This run uses the IHP SG13G2 PDK with a modified .lib file. The gates' delay, capacitance and power values were changed, so the results differ from those of the original IHP SG13G2. The other PDK files (.lef, .gds, wire RC) are unchanged.

## src/rtl/gps_ack_pkg.sv

```systemverilog
// -----------------------------------------------------------------------------
// gps_ack_pkg
// Shared definitions for the gps_ack correlator and its peak collector:
//   - width constants for the correlator result interface
//   - FSM state encoding of the peak collector
//   - the per-channel result record streamed to the host side
// -----------------------------------------------------------------------------
package gps_ack_pkg;

    localparam int NUM_CH  = 8;   // parallel correlator channels
    localparam int SAT_W   = 6;   // satellite ID width
    localparam int INTEG_W = 12;  // unsigned integrator width
    localparam int PHASE_W = 10;  // code phase width
    localparam int DOPP_W  = 16;  // signed doppler_omega width

    typedef enum logic [1:0] {
        IDLE    = 2'd0,
        COLLECT = 2'd1,
        REPORT  = 2'd2
    } state_e;

    // One channel's result as presented on the output port.
    typedef struct packed {
        logic [SAT_W-1:0]          sat;
        logic [PHASE_W-1:0]        phase;
        logic signed [DOPP_W-1:0]  doppler;
        logic [INTEG_W-1:0]        peak;
        logic [INTEG_W-1:0]        second;
    } result_rec_t;

endpackage

```

## src/rtl/gps_ack_peak_track.sv

```systemverilog
// -----------------------------------------------------------------------------
// gps_ack_peak_track
// Tracks the best and second-best integrator value of one correlator channel,
// together with the sat ID, code phase and doppler seen with the best value.
//
// Ports:
//   clk, rst   clock, synchronous active-high reset
//   clr_i      wipe the table entry (wins over upd_i)
//   upd_i      one correlation result is available this cycle
//   integ_i    integrator value of this channel
//   sat_i      sat ID of this channel
//   phase_i    code phase of the current correlation
//   dopp_i     doppler of the current correlation
//   best_o     best value so far
//   second_o   second-best value so far
//   sat_o, phase_o, dopp_o   context captured with best_o
// -----------------------------------------------------------------------------
module gps_ack_peak_track
    import gps_ack_pkg::*;
#(
    parameter int SAT_W   = gps_ack_pkg::SAT_W,
    parameter int INTEG_W = gps_ack_pkg::INTEG_W,
    parameter int PHASE_W = gps_ack_pkg::PHASE_W,
    parameter int DOPP_W  = gps_ack_pkg::DOPP_W
) (
    input  logic                      clk,
    input  logic                      rst,
    input  logic                      clr_i,
    input  logic                      upd_i,
    input  logic [INTEG_W-1:0]        integ_i,
    input  logic [SAT_W-1:0]          sat_i,
    input  logic [PHASE_W-1:0]        phase_i,
    input  logic signed [DOPP_W-1:0]  dopp_i,
    output logic [INTEG_W-1:0]        best_o,
    output logic [INTEG_W-1:0]        second_o,
    output logic [SAT_W-1:0]          sat_o,
    output logic [PHASE_W-1:0]        phase_o,
    output logic signed [DOPP_W-1:0]  dopp_o
);

    logic [INTEG_W-1:0]        best_q,   best_d;
    logic [INTEG_W-1:0]        second_q, second_d;
    logic [SAT_W-1:0]          sat_q,    sat_d;
    logic [PHASE_W-1:0]        phase_q,  phase_d;
    logic signed [DOPP_W-1:0]  dopp_q,   dopp_d;

    // Strict comparisons: on a tie the earlier value keeps the best slot and
    // the newcomer can still fill the second slot.
    always_comb begin
        best_d   = best_q;
        second_d = second_q;
        sat_d    = sat_q;
        phase_d  = phase_q;
        dopp_d   = dopp_q;
        if (clr_i) begin
            best_d   = '0;
            second_d = '0;
            sat_d    = '0;
            phase_d  = '0;
            dopp_d   = '0;
        end else if (upd_i) begin
            if (integ_i > best_q) begin
                second_d = best_q;
                best_d   = integ_i;
                sat_d    = sat_i;
                phase_d  = phase_i;
                dopp_d   = dopp_i;
            end else if (integ_i > second_q) begin
                second_d = integ_i;
            end
        end
    end

    always_ff @(posedge clk) begin
        if (rst) begin
            best_q   <= '0;
            second_q <= '0;
            sat_q    <= '0;
            phase_q  <= '0;
            dopp_q   <= '0;
        end else begin
            best_q   <= best_d;
            second_q <= second_d;
            sat_q    <= sat_d;
            phase_q  <= phase_d;
            dopp_q   <= dopp_d;
        end
    end

    assign best_o   = best_q;
    assign second_o = second_q;
    assign sat_o    = sat_q;
    assign phase_o  = phase_q;
    assign dopp_o   = dopp_q;

endmodule

```

## src/rtl/gps_ack_peak_collector.sv

```systemverilog
// -----------------------------------------------------------------------------
// gps_ack_peak_collector
// Snoops the gps_ack correlator result interface. During a collection it keeps
// per channel the best and second-best integrator value (plus sat ID, code
// phase and doppler of the best). When the search completes it streams one
// record per channel, in channel order, over a valid/ready port.
//
// Ports:
//   clk, rst          clock, synchronous active-high reset
//   clear             start a new collection, wipe tables (top priority)
//   threshold         detection threshold, latched when the report starts
//   corr_complete     correlation done (level, rising edge acts)
//   search_complete   search done (level, rising edge acts)
//   code_phase        code phase of the current correlation
//   doppler_omega     signed doppler of the current correlation
//   sat, integrator   per-channel packed sat IDs / integrator values
//   out_valid/out_ready   record handshake
//   out_ch, out_sat, out_code_phase, out_doppler, out_peak, out_second
//                     record contents
//   out_detected      peak >= latched threshold (only while out_valid)
//   done              one-cycle pulse after the last record handshake
//   busy              collecting or reporting
//   dropped           saturating count of corr_complete edges outside COLLECT
// -----------------------------------------------------------------------------
module gps_ack_peak_collector
    import gps_ack_pkg::*;
#(
    parameter int NUM_CH  = gps_ack_pkg::NUM_CH,
    parameter int SAT_W   = gps_ack_pkg::SAT_W,
    parameter int INTEG_W = gps_ack_pkg::INTEG_W,
    parameter int PHASE_W = gps_ack_pkg::PHASE_W,
    parameter int DOPP_W  = gps_ack_pkg::DOPP_W
) (
    input  logic                         clk,
    input  logic                         rst,
    input  logic                         clear,
    input  logic [INTEG_W-1:0]           threshold,
    input  logic                         corr_complete,
    input  logic                         search_complete,
    input  logic [PHASE_W-1:0]           code_phase,
    input  logic signed [DOPP_W-1:0]     doppler_omega,
    input  logic [NUM_CH*SAT_W-1:0]      sat,
    input  logic [NUM_CH*INTEG_W-1:0]    integrator,
    output logic                         out_valid,
    input  logic                         out_ready,
    output logic [$clog2(NUM_CH)-1:0]    out_ch,
    output logic [SAT_W-1:0]             out_sat,
    output logic [PHASE_W-1:0]           out_code_phase,
    output logic signed [DOPP_W-1:0]     out_doppler,
    output logic [INTEG_W-1:0]           out_peak,
    output logic [INTEG_W-1:0]           out_second,
    output logic                         out_detected,
    output logic                         done,
    output logic                         busy,
    output logic [7:0]                   dropped
);

    localparam int IDX_W = $clog2(NUM_CH);
    localparam logic [IDX_W-1:0] LAST_IDX = IDX_W'(NUM_CH - 1);

    state_e              state_q, state_d;
    logic                corr_q, search_q;
    logic                corr_edge, search_edge;
    logic [IDX_W-1:0]    idx_q, idx_d, idx_nxt, load_idx;
    logic [INTEG_W-1:0]  thr_q, thr_d;
    logic                out_valid_q, out_valid_d;
    logic                done_q, done_d;
    logic [7:0]          dropped_q, dropped_d;
    logic [IDX_W-1:0]    ch_q, ch_d;
    result_rec_t         rec_q, rec_d, sel_rec;
    logic                tbl_clr, tbl_upd;

    logic [INTEG_W-1:0]        best_w   [NUM_CH];
    logic [INTEG_W-1:0]        second_w [NUM_CH];
    logic [SAT_W-1:0]          sat_w    [NUM_CH];
    logic [PHASE_W-1:0]        phase_w  [NUM_CH];
    logic signed [DOPP_W-1:0]  dopp_w   [NUM_CH];

    assign corr_edge   = corr_complete & ~corr_q;
    assign search_edge = search_complete & ~search_q;

    for (genvar k = 0; k < NUM_CH; k++) begin : g_ch
        gps_ack_peak_track #(
            .SAT_W   (SAT_W),
            .INTEG_W (INTEG_W),
            .PHASE_W (PHASE_W),
            .DOPP_W  (DOPP_W)
        ) u_track (
            .clk      (clk),
            .rst      (rst),
            .clr_i    (tbl_clr),
            .upd_i    (tbl_upd),
            .integ_i  (integrator[k*INTEG_W +: INTEG_W]),
            .sat_i    (sat[k*SAT_W +: SAT_W]),
            .phase_i  (code_phase),
            .dopp_i   (doppler_omega),
            .best_o   (best_w[k]),
            .second_o (second_w[k]),
            .sat_o    (sat_w[k]),
            .phase_o  (phase_w[k]),
            .dopp_o   (dopp_w[k])
        );
    end

    // Record source: the first record of a report is channel idx_q; once a
    // record is on the port, the one to load next is idx_q + 1.
    assign idx_nxt = idx_q + IDX_W'(1);

    always_comb begin
        load_idx       = out_valid_q ? idx_nxt : idx_q;
        sel_rec        = '0;
        sel_rec.sat    = sat_w[load_idx];
        sel_rec.phase  = phase_w[load_idx];
        sel_rec.doppler = dopp_w[load_idx];
        sel_rec.peak   = best_w[load_idx];
        sel_rec.second = second_w[load_idx];
    end

    always_comb begin
        state_d     = state_q;
        idx_d       = idx_q;
        thr_d       = thr_q;
        out_valid_d = out_valid_q;
        done_d      = 1'b0;
        dropped_d   = dropped_q;
        ch_d        = ch_q;
        rec_d       = rec_q;
        tbl_clr     = 1'b0;
        tbl_upd     = 1'b0;

        if (clear) begin
            state_d     = COLLECT;
            tbl_clr     = 1'b1;
            idx_d       = '0;
            out_valid_d = 1'b0;
            dropped_d   = '0;
            ch_d        = '0;
            rec_d       = '0;
        end else begin
            if (corr_edge && (state_q != COLLECT) && (dropped_q != 8'hFF)) begin
                dropped_d = dropped_q + 8'd1;
            end
            unique case (state_q)
                COLLECT: begin
                    // A simultaneous corr_complete edge still lands in the
                    // tables; they become visible as the report starts.
                    tbl_upd = corr_edge;
                    if (search_edge) begin
                        state_d = REPORT;
                        thr_d   = threshold;
                        idx_d   = '0;
                    end
                end
                REPORT: begin
                    if (!out_valid_q) begin
                        out_valid_d = 1'b1;
                        ch_d        = idx_q;
                        rec_d       = sel_rec;
                    end else if (out_ready) begin
                        if (idx_q == LAST_IDX) begin
                            out_valid_d = 1'b0;
                            done_d      = 1'b1;
                            state_d     = IDLE;
                        end else begin
                            idx_d = idx_nxt;
                            ch_d  = idx_nxt;
                            rec_d = sel_rec;
                        end
                    end
                end
                default: begin
                end
            endcase
        end
    end

    always_ff @(posedge clk) begin
        if (rst) begin
            state_q     <= IDLE;
            corr_q      <= 1'b0;
            search_q    <= 1'b0;
            idx_q       <= '0;
            thr_q       <= '0;
            out_valid_q <= 1'b0;
            done_q      <= 1'b0;
            dropped_q   <= '0;
            ch_q        <= '0;
            rec_q       <= '0;
        end else begin
            state_q     <= state_d;
            corr_q      <= corr_complete;
            search_q    <= search_complete;
            idx_q       <= idx_d;
            thr_q       <= thr_d;
            out_valid_q <= out_valid_d;
            done_q      <= done_d;
            dropped_q   <= dropped_d;
            ch_q        <= ch_d;
            rec_q       <= rec_d;
        end
    end

    assign out_valid      = out_valid_q;
    assign out_ch         = ch_q;
    assign out_sat        = rec_q.sat;
    assign out_code_phase = rec_q.phase;
    assign out_doppler    = rec_q.doppler;
    assign out_peak       = rec_q.peak;
    assign out_second     = rec_q.second;
    // Qualified by out_valid so an idle port (peak 0, threshold 0) reads 0.
    assign out_detected   = out_valid_q && (rec_q.peak >= thr_q);
    assign done           = done_q;
    assign busy           = (state_q != IDLE);
    assign dropped        = dropped_q;

endmodule

```

## config.mk

```make
export PLATFORM = ihp-sg13g2
export DESIGN_NAME = gps_ack_peak_collector
export DESIGN_NICKNAME = d
export VERILOG_FILES = /design/src/rtl/gps_ack_pkg.sv /design/src/rtl/gps_ack_peak_track.sv /design/src/rtl/gps_ack_peak_collector.sv
export SDC_FILE = /design/constraint.sdc
export NUM_CORES = 2
export LEC_CHECK = 0
export BUFFER_PORTS_ARGS = -buffer_cell sg13g2_buf_4
export CAP_MARGIN = 25
export CORE_MARGIN = 20
export CORE_UTILIZATION = 55
export CTS_CLUSTER_DIAMETER = 50
export DETAILED_ROUTE_END_ITERATION = 16
export HOLD_SLACK_MARGIN = 0.08
export LIB_FILES = /design/modified/sg13g2_stdcell_typ_1p20V_25C.lib
export PLACE_DENSITY_LB_ADDON = 0.2
export SLEW_MARGIN = 30
export SYNTH_ARGS = -nofsm -noshare
export SYNTH_HDL_FRONTEND = slang
export SYNTH_SLANG_ARGS = --single-unit
```

## constraint.sdc

```tcl
create_clock -name clk -period 3.5 [get_ports clk]
set_input_delay 0.175 -clock clk [delete_from_list [all_inputs] [get_ports clk]]
set_output_delay 0.175 -clock clk [all_outputs]
set_load 0.03 [all_outputs]
```

## ihp-sg13g2_excerpts/config.mk

```make
# Excerpt of ihp-sg13g2/config.mk
# A value set with ?= is a default, which the design's own settings replace.
export DONT_USE_CELLS += \
sg13g2_lgcp_1 \
sg13g2_sighold \
sg13g2_slgcp_1 \
sg13g2_dfrbp_2
export IO_PLACER_V ?= Metal2
export IO_PLACER_H ?= Metal3
export CORE_MARGIN ?= 17.5
export PLACE_DENSITY ?= 0.65
export MIN_ROUTING_LAYER    ?= Metal2
export MAX_ROUTING_LAYER    ?= Metal5
```

## ihp-sg13g2_excerpts/tech.lef

```lef
# Excerpt of ihp-sg13g2/lef/sg13g2_tech.lef
LAYER Metal2
  TYPE ROUTING ;
  DIRECTION VERTICAL ;
  PITCH 0.48 ;
  WIDTH 0.20 ;
END Metal2
LAYER Metal3
  TYPE ROUTING ;
  DIRECTION HORIZONTAL ;
  PITCH 0.42 ;
  WIDTH 0.20 ;
END Metal3
LAYER Metal4
  TYPE ROUTING ;
  DIRECTION VERTICAL ;
  PITCH 0.48 ;
  WIDTH 0.20 ;
END Metal4
LAYER Metal5
  TYPE ROUTING ;
  DIRECTION HORIZONTAL ;
  PITCH 0.42 ;
  WIDTH 0.20 ;
END Metal5
# Excerpt of ihp-sg13g2/lef/sg13g2_stdcell.lef
SITE CoreSite
  CLASS CORE ;
  SIZE 0.48 BY 3.78 ;
END CoreSite
```

## ihp-sg13g2_excerpts/setRC.tcl

```tcl
# Excerpt of ihp-sg13g2/setRC.tcl
# Resistance in kohm and capacitance in pF, per um of wire. Final timing uses extracted values instead.
set_layer_rc -layer Metal2 -resistance 2.53519E-03 -capacitance 1.69121E-04
set_layer_rc -layer Metal3 -resistance 1.54329E-03 -capacitance 1.82832E-04
set_layer_rc -layer Metal4 -resistance 6.31424E-04 -capacitance 1.66454E-04
set_layer_rc -layer Metal5 -resistance 6.84051E-04 -capacitance 8.57431E-05
set_wire_rc -signal -resistance 2.07259E-03 -capacitance 1.73072E-04
set_wire_rc -clock -resistance 2.48603E-03 -capacitance 1.44812E-04
```

## ihp-sg13g2_excerpts/modified/cells.lib

```liberty
/* modified .lib: these are not the original PDK's values */
/* An excerpt, not the whole library; the values are the modified ones that the flow read. Cells:
   for some kinds of gate, the type with the most total area after synthesis. It also covers part of
   the worst setup path after layout. Some of that path's arcs have their delay table, with only the
   index points near the path's slews and loads. Further tables are examples, with their first few
   index points only. Other cells, attributes and tables are omitted. */
/* /design/modified/sg13g2_stdcell_typ_1p20V_25C.lib (modified) */
library (sg13g2_stdcell_typ_1p20V_25C) {
  delay_model : table_lookup;
  capacitive_load_unit (1,pf);
  leakage_power_unit : "1pW";
  time_unit : "1ns";
  voltage_unit : "1V";
  nom_voltage : 1.2;
  power_lut_template (POWER_7x7ds1) {
    variable_1 : input_transition_time;
    variable_2 : total_output_net_capacitance;
  }
  lu_table_template (TIMING_DELAY_7x7ds1) {
    variable_1 : input_net_transition;
    variable_2 : total_output_net_capacitance;
  }
  power_lut_template (passive_POWER_7x1ds1) {
    variable_1 : input_transition_time;
  }
  cell (sg13g2_a21oi_1) {
    area : 9.072;
    cell_leakage_power : 52.6594;
    pin (Y) {
      direction : "output";
      function : "!((A1*A2)+B1)";
      timing () {
        related_pin : "A2";
        timing_sense : negative_unate;
        timing_type : combinational;
        cell_fall (TIMING_DELAY_7x7ds1) {
          index_1 ("0.0186, 0.0966");
          index_2 ("0.001, 0.0234");
          values ( \
            "0.0341066, 0.10783", \
            "0.0565697, 0.136955" \
          );
        }
      }
      internal_power () {
        related_pin : "B1";
        rise_power (POWER_7x7ds1) {
          index_1 ("0.0186, 0.0966, 0.174");
          index_2 ("0.001, 0.0234");
          values ( \
            "0.00187406, 0.00224798", \
            "0.00182439, 0.00204001", \
            "0.00195308, 0.00197604" \
          );
        }
      }
    }
    pin (A1) {
      direction : "input";
      capacitance : 0.00322489;
    }
    pin (A2) {
      direction : "input";
      capacitance : 0.00326295;
    }
    pin (B1) {
      direction : "input";
      capacitance : 0.00307977;
    }
  }
  cell (sg13g2_and2_1) {
    area : 9.072;
    cell_leakage_power : 71.5572;
    pin (X) {
      direction : "output";
      function : "(A*B)";
      timing () {
        related_pin : "A";
        timing_sense : positive_unate;
        timing_type : combinational;
        cell_rise (TIMING_DELAY_7x7ds1) {
          index_1 ("0.0186, 0.0966");
          index_2 ("0.001, 0.0234");
          values ( \
            "0.0404415, 0.0824", \
            "0.0600772, 0.102629" \
          );
        }
      }
    }
    pin (A) {
      direction : "input";
      capacitance : 0.00269511;
    }
    pin (B) {
      direction : "input";
      capacitance : 0.00268829;
    }
  }
  cell (sg13g2_buf_1) {
    area : 7.2576;
    cell_leakage_power : 101.492;
    pin (X) {
      direction : "output";
      function : "A";
      timing () {
        related_pin : "A";
        timing_sense : positive_unate;
        timing_type : combinational;
        cell_fall (TIMING_DELAY_7x7ds1) {
          index_1 ("0.0966, 0.174, 0.3294, 0.6408");
          index_2 ("0.039, 0.0648");
          values ( \
            "0.170002, 0.225144", \
            "0.190581, 0.24587", \
            "0.22037, 0.275721", \
            "0.261379, 0.316598" \
          );
        }
      }
    }
    pin (A) {
      direction : "input";
      capacitance : 0.00187861;
    }
  }
  cell (sg13g2_dfrbpq_1) {
    area : 48.9888;
    cell_leakage_power : 357.361;
    pin (Q) {
      direction : "output";
      function : "IQ";
      timing () {
        related_pin : "CLK";
        timing_sense : non_unate;
        timing_type : rising_edge;
        cell_rise (TIMING_DELAY_7x7ds1) {
          index_1 ("0.0186, 0.0966, 0.174");
          index_2 ("0.001, 0.0234, 0.039");
          values ( \
            "0.132865, 0.188323, 0.225141", \
            "0.164801, 0.220747, 0.257664", \
            "0.186619, 0.242462, 0.27937" \
          );
        }
      }
    }
    pin (CLK) {
      direction : "input";
      capacitance : 0.00299125;
      internal_power () {
        rise_power (passive_POWER_7x1ds1) {
          index_1 ("0.0186, 0.0966");
          values ( \
            "0.0110468, 0.0106605" \
          );
        }
      }
    }
    pin (D) {
      direction : "input";
      capacitance : 0.00153319;
    }
    pin (RESET_B) {
      direction : "input";
      capacitance : 0.00549359;
    }
    ff (IQ,IQN) {
      clear : "RESET_B'";
      clocked_on : "CLK";
      next_state : "D";
    }
  }
  cell (sg13g2_dlygate4sd3_1) {
    area : 16.3296;
    pin (X) {
      direction : "output";
      function : "A";
      timing () {
        related_pin : "A";
        timing_sense : positive_unate;
        timing_type : combinational;
        cell_rise (TIMING_DELAY_7x7ds1) {
          index_1 ("0.0186, 0.0966");
          index_2 ("0.001, 0.0234, 0.039");
          values ( \
            "0.331249, 0.406037, 0.449086", \
            "0.370242, 0.445067, 0.488038" \
          );
        }
      }
    }
    pin (A) {
      direction : "input";
      capacitance : 0.00124645;
    }
  }
  cell (sg13g2_inv_1) {
    area : 5.4432;
    cell_leakage_power : 50.4026;
    pin (Y) {
      direction : "output";
      function : "!(A)";
      timing () {
        related_pin : "A";
        timing_sense : negative_unate;
        timing_type : combinational;
        cell_rise (TIMING_DELAY_7x7ds1) {
          index_1 ("0.0186, 0.0966");
          index_2 ("0.001, 0.0234, 0.039");
          values ( \
            "0.0115162, 0.0475423, 0.0717567", \
            "0.0223067, 0.0713322, 0.0965115" \
          );
        }
      }
    }
    pin (A) {
      direction : "input";
      capacitance : 0.00338359;
    }
  }
  cell (sg13g2_mux4_1) {
    area : 38.1024;
    cell_leakage_power : 278.985;
    pin (X) {
      direction : "output";
      function : "(A0*(!S0*!S1))+(A1*(S0*!S1))+(A2*(!S0*S1))+(A3*(S0*S1))";
      timing () {
        related_pin : "A0";
        timing_sense : positive_unate;
        timing_type : combinational;
        cell_rise (TIMING_DELAY_7x7ds1) {
          index_1 ("0.0186, 0.0966");
          index_2 ("0.001, 0.0234");
          values ( \
            "0.116869, 0.184599", \
            "0.144879, 0.212724" \
          );
        }
      }
    }
    pin (A0) {
      direction : "input";
      capacitance : 0.0021981;
    }
    pin (A1) {
      direction : "input";
      capacitance : 0.00218019;
    }
    pin (A2) {
      direction : "input";
      capacitance : 0.00219703;
    }
    pin (A3) {
      direction : "input";
      capacitance : 0.00224582;
    }
    pin (S0) {
      direction : "input";
      capacitance : 0.00651654;
    }
    pin (S1) {
      direction : "input";
      capacitance : 0.00396426;
    }
  }
  cell (sg13g2_nand2_1) {
    area : 7.2576;
    cell_leakage_power : 34.1232;
    pin (Y) {
      direction : "output";
      function : "!(A*B)";
      internal_power () {
        related_pin : "B";
        rise_power (POWER_7x7ds1) {
          index_1 ("0.0186, 0.0966, 0.174");
          index_2 ("0.001, 0.0234");
          values ( \
            "0.00260868, 0.00280599", \
            "0.00240467, 0.00262394", \
            "0.00256025, 0.00254147" \
          );
        }
      }
    }
    pin (A) {
      direction : "input";
      capacitance : 0.00297251;
    }
    pin (B) {
      direction : "input";
      capacitance : 0.00306746;
    }
  }
  cell (sg13g2_nand2b_1) {
    area : 9.072;
    pin (Y) {
      direction : "output";
      function : "!(!A_N*B)";
      timing () {
        related_pin : "B";
        timing_sense : negative_unate;
        timing_type : combinational;
        cell_fall (TIMING_DELAY_7x7ds1) {
          index_1 ("0.0186, 0.0966");
          index_2 ("0.001, 0.0234, 0.039");
          values ( \
            "0.0268773, 0.0940793, 0.139488", \
            "0.0434301, 0.119256, 0.165321" \
          );
        }
      }
    }
    pin (A_N) {
      direction : "input";
      capacitance : 0.00230945;
    }
    pin (B) {
      direction : "input";
      capacitance : 0.00311613;
    }
  }
  cell (sg13g2_nor3_1) {
    area : 9.072;
    cell_leakage_power : 61.8047;
    pin (Y) {
      direction : "output";
      function : "!(A+B+C)";
      timing () {
        related_pin : "C";
        timing_sense : negative_unate;
        timing_type : combinational;
        cell_rise (TIMING_DELAY_7x7ds1) {
          index_1 ("0.0186, 0.0966");
          index_2 ("0.039, 0.0648, 0.108, 0.18");
          values ( \
            "0.286537, 0.451196, 0.726641, 1.18607", \
            "0.308403, 0.473514, 0.750017, 1.20881" \
          );
        }
      }
    }
    pin (A) {
      direction : "input";
      capacitance : 0.0033723;
    }
    pin (B) {
      direction : "input";
      capacitance : 0.00338493;
    }
    pin (C) {
      direction : "input";
      capacitance : 0.00324661;
    }
  }
  cell (sg13g2_o21ai_1) {
    area : 9.072;
    cell_leakage_power : 111.443;
    pin (Y) {
      direction : "output";
      function : "!((A1+A2)*B1)";
      timing () {
        related_pin : "A1";
        timing_sense : negative_unate;
        timing_type : combinational;
        cell_rise (TIMING_DELAY_7x7ds1) {
          index_1 ("0.0186, 0.0966, 0.174");
          index_2 ("0.001, 0.0234, 0.039");
          values ( \
            "0.0621626, 0.207973, 0.307815", \
            "0.0886739, 0.23811, 0.338215", \
            "0.105912, 0.263901, 0.364373" \
          );
        }
      }
    }
    pin (A1) {
      direction : "input";
      capacitance : 0.00262981;
    }
    pin (A2) {
      direction : "input";
      capacitance : 0.00260567;
    }
    pin (B1) {
      direction : "input";
      capacitance : 0.00250351;
    }
  }
  cell (sg13g2_or2_1) {
    area : 9.072;
    cell_leakage_power : 51.7028;
    pin (X) {
      direction : "output";
      function : "(A+B)";
      timing () {
        related_pin : "A";
        timing_sense : positive_unate;
        timing_type : combinational;
        cell_rise (TIMING_DELAY_7x7ds1) {
          index_1 ("0.0186, 0.0966");
          index_2 ("0.001, 0.0234, 0.039");
          values ( \
            "0.0383294, 0.0831919, 0.112726", \
            "0.0636007, 0.108819, 0.13839" \
          );
        }
      }
    }
    pin (A) {
      direction : "input";
      capacitance : 0.00227125;
    }
    pin (B) {
      direction : "input";
      capacitance : 0.00211335;
    }
  }
  cell (sg13g2_tiehi) {
    area : 7.2576;
    cell_leakage_power : 27.8717;
    pin (L_HI) {
      direction : "output";
      function : "1";
    }
  }
  cell (sg13g2_xor2_1) {
    area : 14.5152;
    cell_leakage_power : 94.2567;
    pin (X) {
      direction : "output";
      function : "(A^B)";
      timing () {
        related_pin : "A";
        timing_sense : non_unate;
        timing_type : combinational;
        cell_rise (TIMING_DELAY_7x7ds1) {
          index_1 ("0.0186, 0.0966, 0.174");
          index_2 ("0.001, 0.0234");
          values ( \
            "0.0581389, 0.18876", \
            "0.0864662, 0.221529", \
            "0.103801, 0.249114" \
          );
        }
      }
    }
    pin (A) {
      direction : "input";
      capacitance : 0.00557291;
    }
    pin (B) {
      direction : "input";
      capacitance : 0.00498154;
    }
  }
}
```

Results with the modified .lib:
* The excerpt's cells in the synthesized netlist
** Instances and area
- dfrbpq_1 :: count 536, area of all instances 26258.0 um^2
- nand2_1 :: count 844, area of all instances 6125.4 um^2
- a21oi_1 :: count 510, area of all instances 4626.7 um^2
- buf_1 :: count 364, area of all instances 2641.8 um^2
- mux4_1 :: count 56, area of all instances 2133.7 um^2
- o21ai_1 :: count 170, area of all instances 1542.2 um^2
- nor3_1 :: count 156, area of all instances 1415.2 um^2
- nand2b_1 :: count 149, area of all instances 1351.7 um^2
- xor2_1 :: count 59, area of all instances 856.4 um^2
- inv_1 :: count 133, area of all instances 723.9 um^2
- and2_1 :: count 41, area of all instances 372.0 um^2
- or2_1 :: count 13, area of all instances 117.9 um^2
- tiehi :: count 1, area of all instances 7.3 um^2
- other types (23) :: count 1036, area of all instances 12124.7 um^2
- total :: count 4068, area of all instances 60297.0 um^2

* Slew, load and delay along the final worst setup path
With extracted wires. A load is pins plus wire; the timer also models wire resistance, so a delay can differ from the table's value at that load.
** Start of the path
- Kind :: input to register
- Arrival at the input port :: 0.1750 ns
** Arc by arc
- dlygate4sd3_1 :: pins A -> X, edges rise -> rise, wire delay to the input 0.0001 ns, input transition 0.0001 ns, load 0.0095 pF, arc delay 0.3504 ns, output arrival 0.5255 ns
- buf_4 :: pins A -> X, edges rise -> rise, wire delay to the input 0.0002 ns, input transition 0.0556 ns, load 0.0083 pF, arc delay 0.0928 ns, output arrival 0.6184 ns
- nand2b_1 :: pins B -> Y, edges rise -> fall, wire delay to the input 0.0000 ns, input transition 0.0263 ns, load 0.0206 pF, arc delay 0.0878 ns, output arrival 0.7063 ns
- nor3_1 :: pins C -> Y, edges fall -> rise, wire delay to the input 0.0003 ns, input transition 0.0908 ns, load 0.0756 pF, arc delay 0.5390 ns, output arrival 1.2456 ns
- buf_1 :: pins A -> X, edges rise -> rise, wire delay to the input 0.0032 ns, input transition 0.6930 ns, load 0.0269 pF, arc delay 0.2535 ns, output arrival 1.5023 ns
- nand3_1 :: pins A -> Y, edges rise -> fall, wire delay to the input 0.0002 ns, input transition 0.1159 ns, load 0.0370 pF, arc delay 0.2180 ns, output arrival 1.7205 ns
- buf_1 :: pins A -> X, edges fall -> fall, wire delay to the input 0.0002 ns, input transition 0.2271 ns, load 0.0450 pF, arc delay 0.2126 ns, output arrival 1.9333 ns
- buf_1 :: pins A -> X, edges fall -> fall, wire delay to the input 0.0019 ns, input transition 0.1395 ns, load 0.0423 pF, arc delay 0.1876 ns, output arrival 2.1228 ns
- buf_1 :: pins A -> X, edges fall -> fall, wire delay to the input 0.0007 ns, input transition 0.1312 ns, load 0.0435 pF, arc delay 0.1883 ns, output arrival 2.3118 ns
- nand2_1 :: pins B -> Y, edges fall -> rise, wire delay to the input 0.0006 ns, input transition 0.1343 ns, load 0.0050 pF, arc delay 0.0533 ns, output arrival 2.3657 ns
- a21oi_1 :: pins A2 -> Y, edges rise -> fall, wire delay to the input 0.0000 ns, input transition 0.0384 ns, load 0.0053 pF, arc delay 0.0543 ns, output arrival 2.4200 ns
** End of the path
- Arrival :: 2.4201 ns
- Data required time :: 3.7084 ns
- Slack :: 1.2883 ns

Results with the modified .lib:
==> summary.md <==
| Metric | Value |
|---|---|
| Run status | finished with violations |
| Failing checks | fanout limit |
| Antenna cell count | 0 |
| P per Cell Area | 254 nW/µm² |
| CTS tree | done |
| Clock tree sinks | 536 |
| Pint | 16.0 mW |
| Switching fraction of total power | 0.148 |
| Skew final | 19.4 ps |
| Final clock period utilization by the worst path | 0.632 |
| Number of max-cap violations | 0 |
| Final-layout worst hold slack | 237 ps |
| Peak clock frequency supported by timing | 0.452 GHz |
| Syn Area/Cell | 14.8 µm² |
| #FFs+latches synth | 536 |
| Register-to-Register Setup Slack | 1350 ps |
| Overall die area | 138000 µm² |
| Worst R2R Start | idx_q[1]$_SDFFE_PP0P_ |
| Vias after detailed routing | 30515 |
| HPWL Detailed | 113000 µm |
| Hold-critical path endpoint | g_ch[4].u_track.phase_o[4]$_SDFFE_PP0P_ |
| Number of clock buffers inserted by TritonCTS | 109 |
| DRC violation count after routing | 0 |
| Filler Cells Inserted | 5072 |
| Wirelength, routed | 144000 µm |
| Fraction of layout cells with a size suffix above 1 | 0.0893 |
| Post-synthesis cell area | 60300 µm² |
| Leading cell type in the layout, fill and taps excluded | nand2_1 |
| Power, Total | 18.8 mW |
| Routed length per instance | 29.1 µm |
| Sequence of cells on the critical path | dlygate4sd3_1, buf_4, nand2b_1, nor3_1, buf_1, nand3_1, buf_1, buf_1, buf_1, nand2_1, a21oi_1 |
| Clock group share of total power | 0.496 |
| Total global routing track utilization | 0.134 |
| CP Depth | 11 |
| Detailed-router iteration count before antenna repair | 5 |
| CTS resizes | 0 |
| Data arrival time at the worst-slack endpoint | 2420 ps |
| Highest-count cells in the layout ignoring fill and taps | nand2_1 (844), dfrbpq_1 (536), tiehi (536) |
| Minimum clock period after layout | 2210 ps |
| Number of cells on the worst reg-to-reg path | 11 |
| Placer Congestion | 0.533 |
| Clock latency of the later-clocked register in the worst-skew pair | 320 ps |
| Longest individual stage delay on the worst path | 540 ps |
| Unrepaired setup endpoints after global routing | false |
| Layout overhead on the synthesized area | 22.9% |
| Number of instances in the synthesized netlist | 4068 |
| Crit Path Category | in -> reg |
| # hold bufs at CTS | 195 |
| Logic gate share of total power | 0.056 |
| Hold-critical path depth | 2 |
| Util after Layout | 0.689 |
| Req. time, crit path | 3710 ps |
| Via count of the first global-routing pass | 29649 |
| Number of vias per cell after detailed routing | 6.15 |
| Largest buffer count on any clock path | 3 |
| Count of nets left with antenna violations after detail routing | 0 |
| Number of buffers added on ports | 258 |
| Number of antenna violations at the first check in global routing | 0 |
| Metal2 layer wirelength in the final routing | 70000 µm |
| Die extent in x | 371 µm |
| Final count of pins violating max slew | 0 |
| Kind of end point of the critical path | flop |
| Tap cell count | 0 |
| Slowest cell on crit path | nor3_1 |
| Top delay family on crit path | buffers and inverters |
| Maximum number of pins on one net before global-route repair | 17 |
| Buffer cell driving the clock tree root | buf_16 |
| Worst-margin pin slew | 693 ps |
| Clock Pin Slew Worst Setup and Hold Paths | 20 ps |
| Seq pwr share | 0.448 |
| Min-delay worst type | reg -> reg |
| Max layer used | Metal5 |
| Row count | 86 |
| Max IR drop VDD | 8380 µV |
| Launch point of the worst hold path | g_ch[4].u_track.phase_o[4]$_SDFFE_PP0P_ |
| Register area share after synthesis | 0.435 |
| Wire length on Metal4 | 9070 µm |
| Number of unique standard cell types used by synthesis | 36 |
| Wire length of the first global-routing pass | 217000 µm |
| Highest fanout seen on the critical path | 8 |
| Top Ports | 259 |
| Buffering stage count on the worst path with inverters included | 6 |
| Reg-to-reg endpoint | out_doppler[11]$_SDFFE_PP0P_ |
| Setup total negative slack | 0 ps |
| Final-stage net count | 5086 |
| Pins over their fanout limit | 1 |
| Endpoints failing setup | 0 |
| Worst relative slew slack | 0.724 |
| DRT iter0 DRCs | 1940 |
| Remaining global-route overflow | 0 |
| Count of warnings emitted by yosys | 1 |
| Setup Buffers After CTS | 0 |
| Power spent charging and discharging nets | 2.78 mW |
| Core Region | 108000 µm² |
| Number of hold violations in the final report | 0 |
| Initial cell density of the core | 0.561 |
| Detailed-routed wire length on Metal3 | 65100 µm |
| Static Leak | 1480 nW |
| # H-tree levels | 4 |
| Critical Path Source Type | input pin |
| Chip height | 371 µm |
| Most used cell along the critical path | buf_1 |
worst max-delay path by stage:
stage                                 from                                       to  slack (ps)
floorplan           out_valid$_SDFFE_PP0P_                 out_peak[0]$_SDFFE_PP0P_        2200
finish                       corr_complete  g_ch[3].u_track.dopp_o[10]$_SDFFE_PP0P_        1290
global placement             corr_complete   g_ch[3].u_track.dopp_o[4]$_SDFFE_PP0P_        1470
CTS                          corr_complete   g_ch[3].u_track.dopp_o[9]$_SDFFE_PP0P_        1370
global route                 corr_complete   g_ch[3].u_track.dopp_o[9]$_SDFFE_PP0P_        1170
detailed placement           corr_complete  g_ch[3].u_track.dopp_o[10]$_SDFFE_PP0P_        1390
layer usage:
metal / global-route usage / up-vias
Metal1: - / 15360
Metal2: 0.323 / 13995
Metal3: 0.216 / 1138
Metal4: 0.00764 / 22
Metal5: 0 / -
state kept, by name, indices dropped and copies added, names as in the netlist, 3 cells and up:
signal and count:
out_second 12, thr_q 12, dropped 8, g_ch.u_track.second_o 96, g_ch.u_track.dopp_o 128, out_sat 6
idx_q 3, out_doppler 16, out_ch 3, g_ch.u_track.sat_o 48, g_ch.u_track.phase_o 80, g_ch.u_track.best_o 96
out_code_phase 10, out_peak 12
through the flow:
stage | cells | setup slack (ps) | instance area (µm²)
final | 4962 | 1290 | 74100
after detailed placement | 4592 | 1390 | 64700
after global placement | 4592 | 1470 | 64700
after floorplan | 4603 | 2200 | 64200
after CTS | 4962 | 1370 | 74100
after global routing | 4962 | 1170 | 74100
worst reg2reg max path: cells and delay by family (launching register included):
| kind | cells | stage delay (ps) |
|---|---|---|
| multiplexers | 1 | 230 |
| AND/OR/NAND/NOR | 3 | 190 |
| buffers and inverters | 4 | 820 |
| flip-flops | 1 | 150 |
| AO/OA/AOI/OAI | 2 | 110 |
| XOR/XNOR | 1 | 550 |
logic make-up after synthesis:
group                  after synthesis  synth area share
other                                1          0.000120
multiplexers                       100            0.0486
flip-flops                         536             0.435
AND/OR/NAND/NOR                   1642             0.223
AO/OA/AOI/OAI                      930             0.161
XOR/XNOR                            98            0.0236
buffers and inverters              761             0.108
power groups by stage:
stage / Clock, mW / Sequential (mW) / Combinational [mW]
after global routing: 9.62 / 8.43 / 1.13
after detailed placement: 0 / 8.49 / 0.846
after floorplan: 0 / 8.47 / 0.638
after global placement: 0 / 8.49 / 0.838
after CTS: 9.37 / 8.43 / 1.03
final: 9.35 / 8.43 / 1.05
area by class of cell:
cell class                      count  area (µm²)  area share
Clock inverter                     27         236     0.00318
Multi-Input combinational cell   2770       27500       0.371
Sequential cell                   536       26300       0.354
Clock buffer                      148        5950      0.0803
Timing Repair Buffer              811        9530       0.129
Tie cell                          536        3890      0.0525
Inverter                          134         731     0.00987
Yosys cell counts:
cell / n / area, µm²
nand2_1: 844 / 6130
dfrbpq_1: 536 / 26300
a21oi_1: 510 / 4630
buf_1: 364 / 2640
a221oi_1: 213 / 3090
buf_2: 175 / 1590
o21ai_1: 170 / 1540
nor3_1: 156 / 1420
nor2_1: 150 / 1090
nand2b_1: 149 / 1350
inv_1: 133 / 724
nor2b_1: 130 / 1180
xor2_1: 59 / 856
buf_4: 57 / 827
mux4_1: 56 / 2130
mux2_1: 44 / 798
nand3_1: 42 / 381
and2_1: 41 / 372
xnor2_1: 39 / 566
nand4_1: 32 / 348
nor4_1: 32 / 348
buf_8: 30 / 708
a22oi_1: 24 / 260
and3_1: 14 / 178
nand3b_1: 13 / 165
or2_1: 13 / 118
and4_1: 12 / 174
a21o_1: 11 / 140
or4_1: 6 / 87.1
nor3_2: 4 / 65.3
or3_1: 3 / 38.1
a21oi_2: 2 / 29.0
buf_16: 1 / 45.4
inv_2: 1 / 7.26
nor2_2: 1 / 10.9
tiehi: 1 / 7.26
Power figures use the tool's default switching activity.
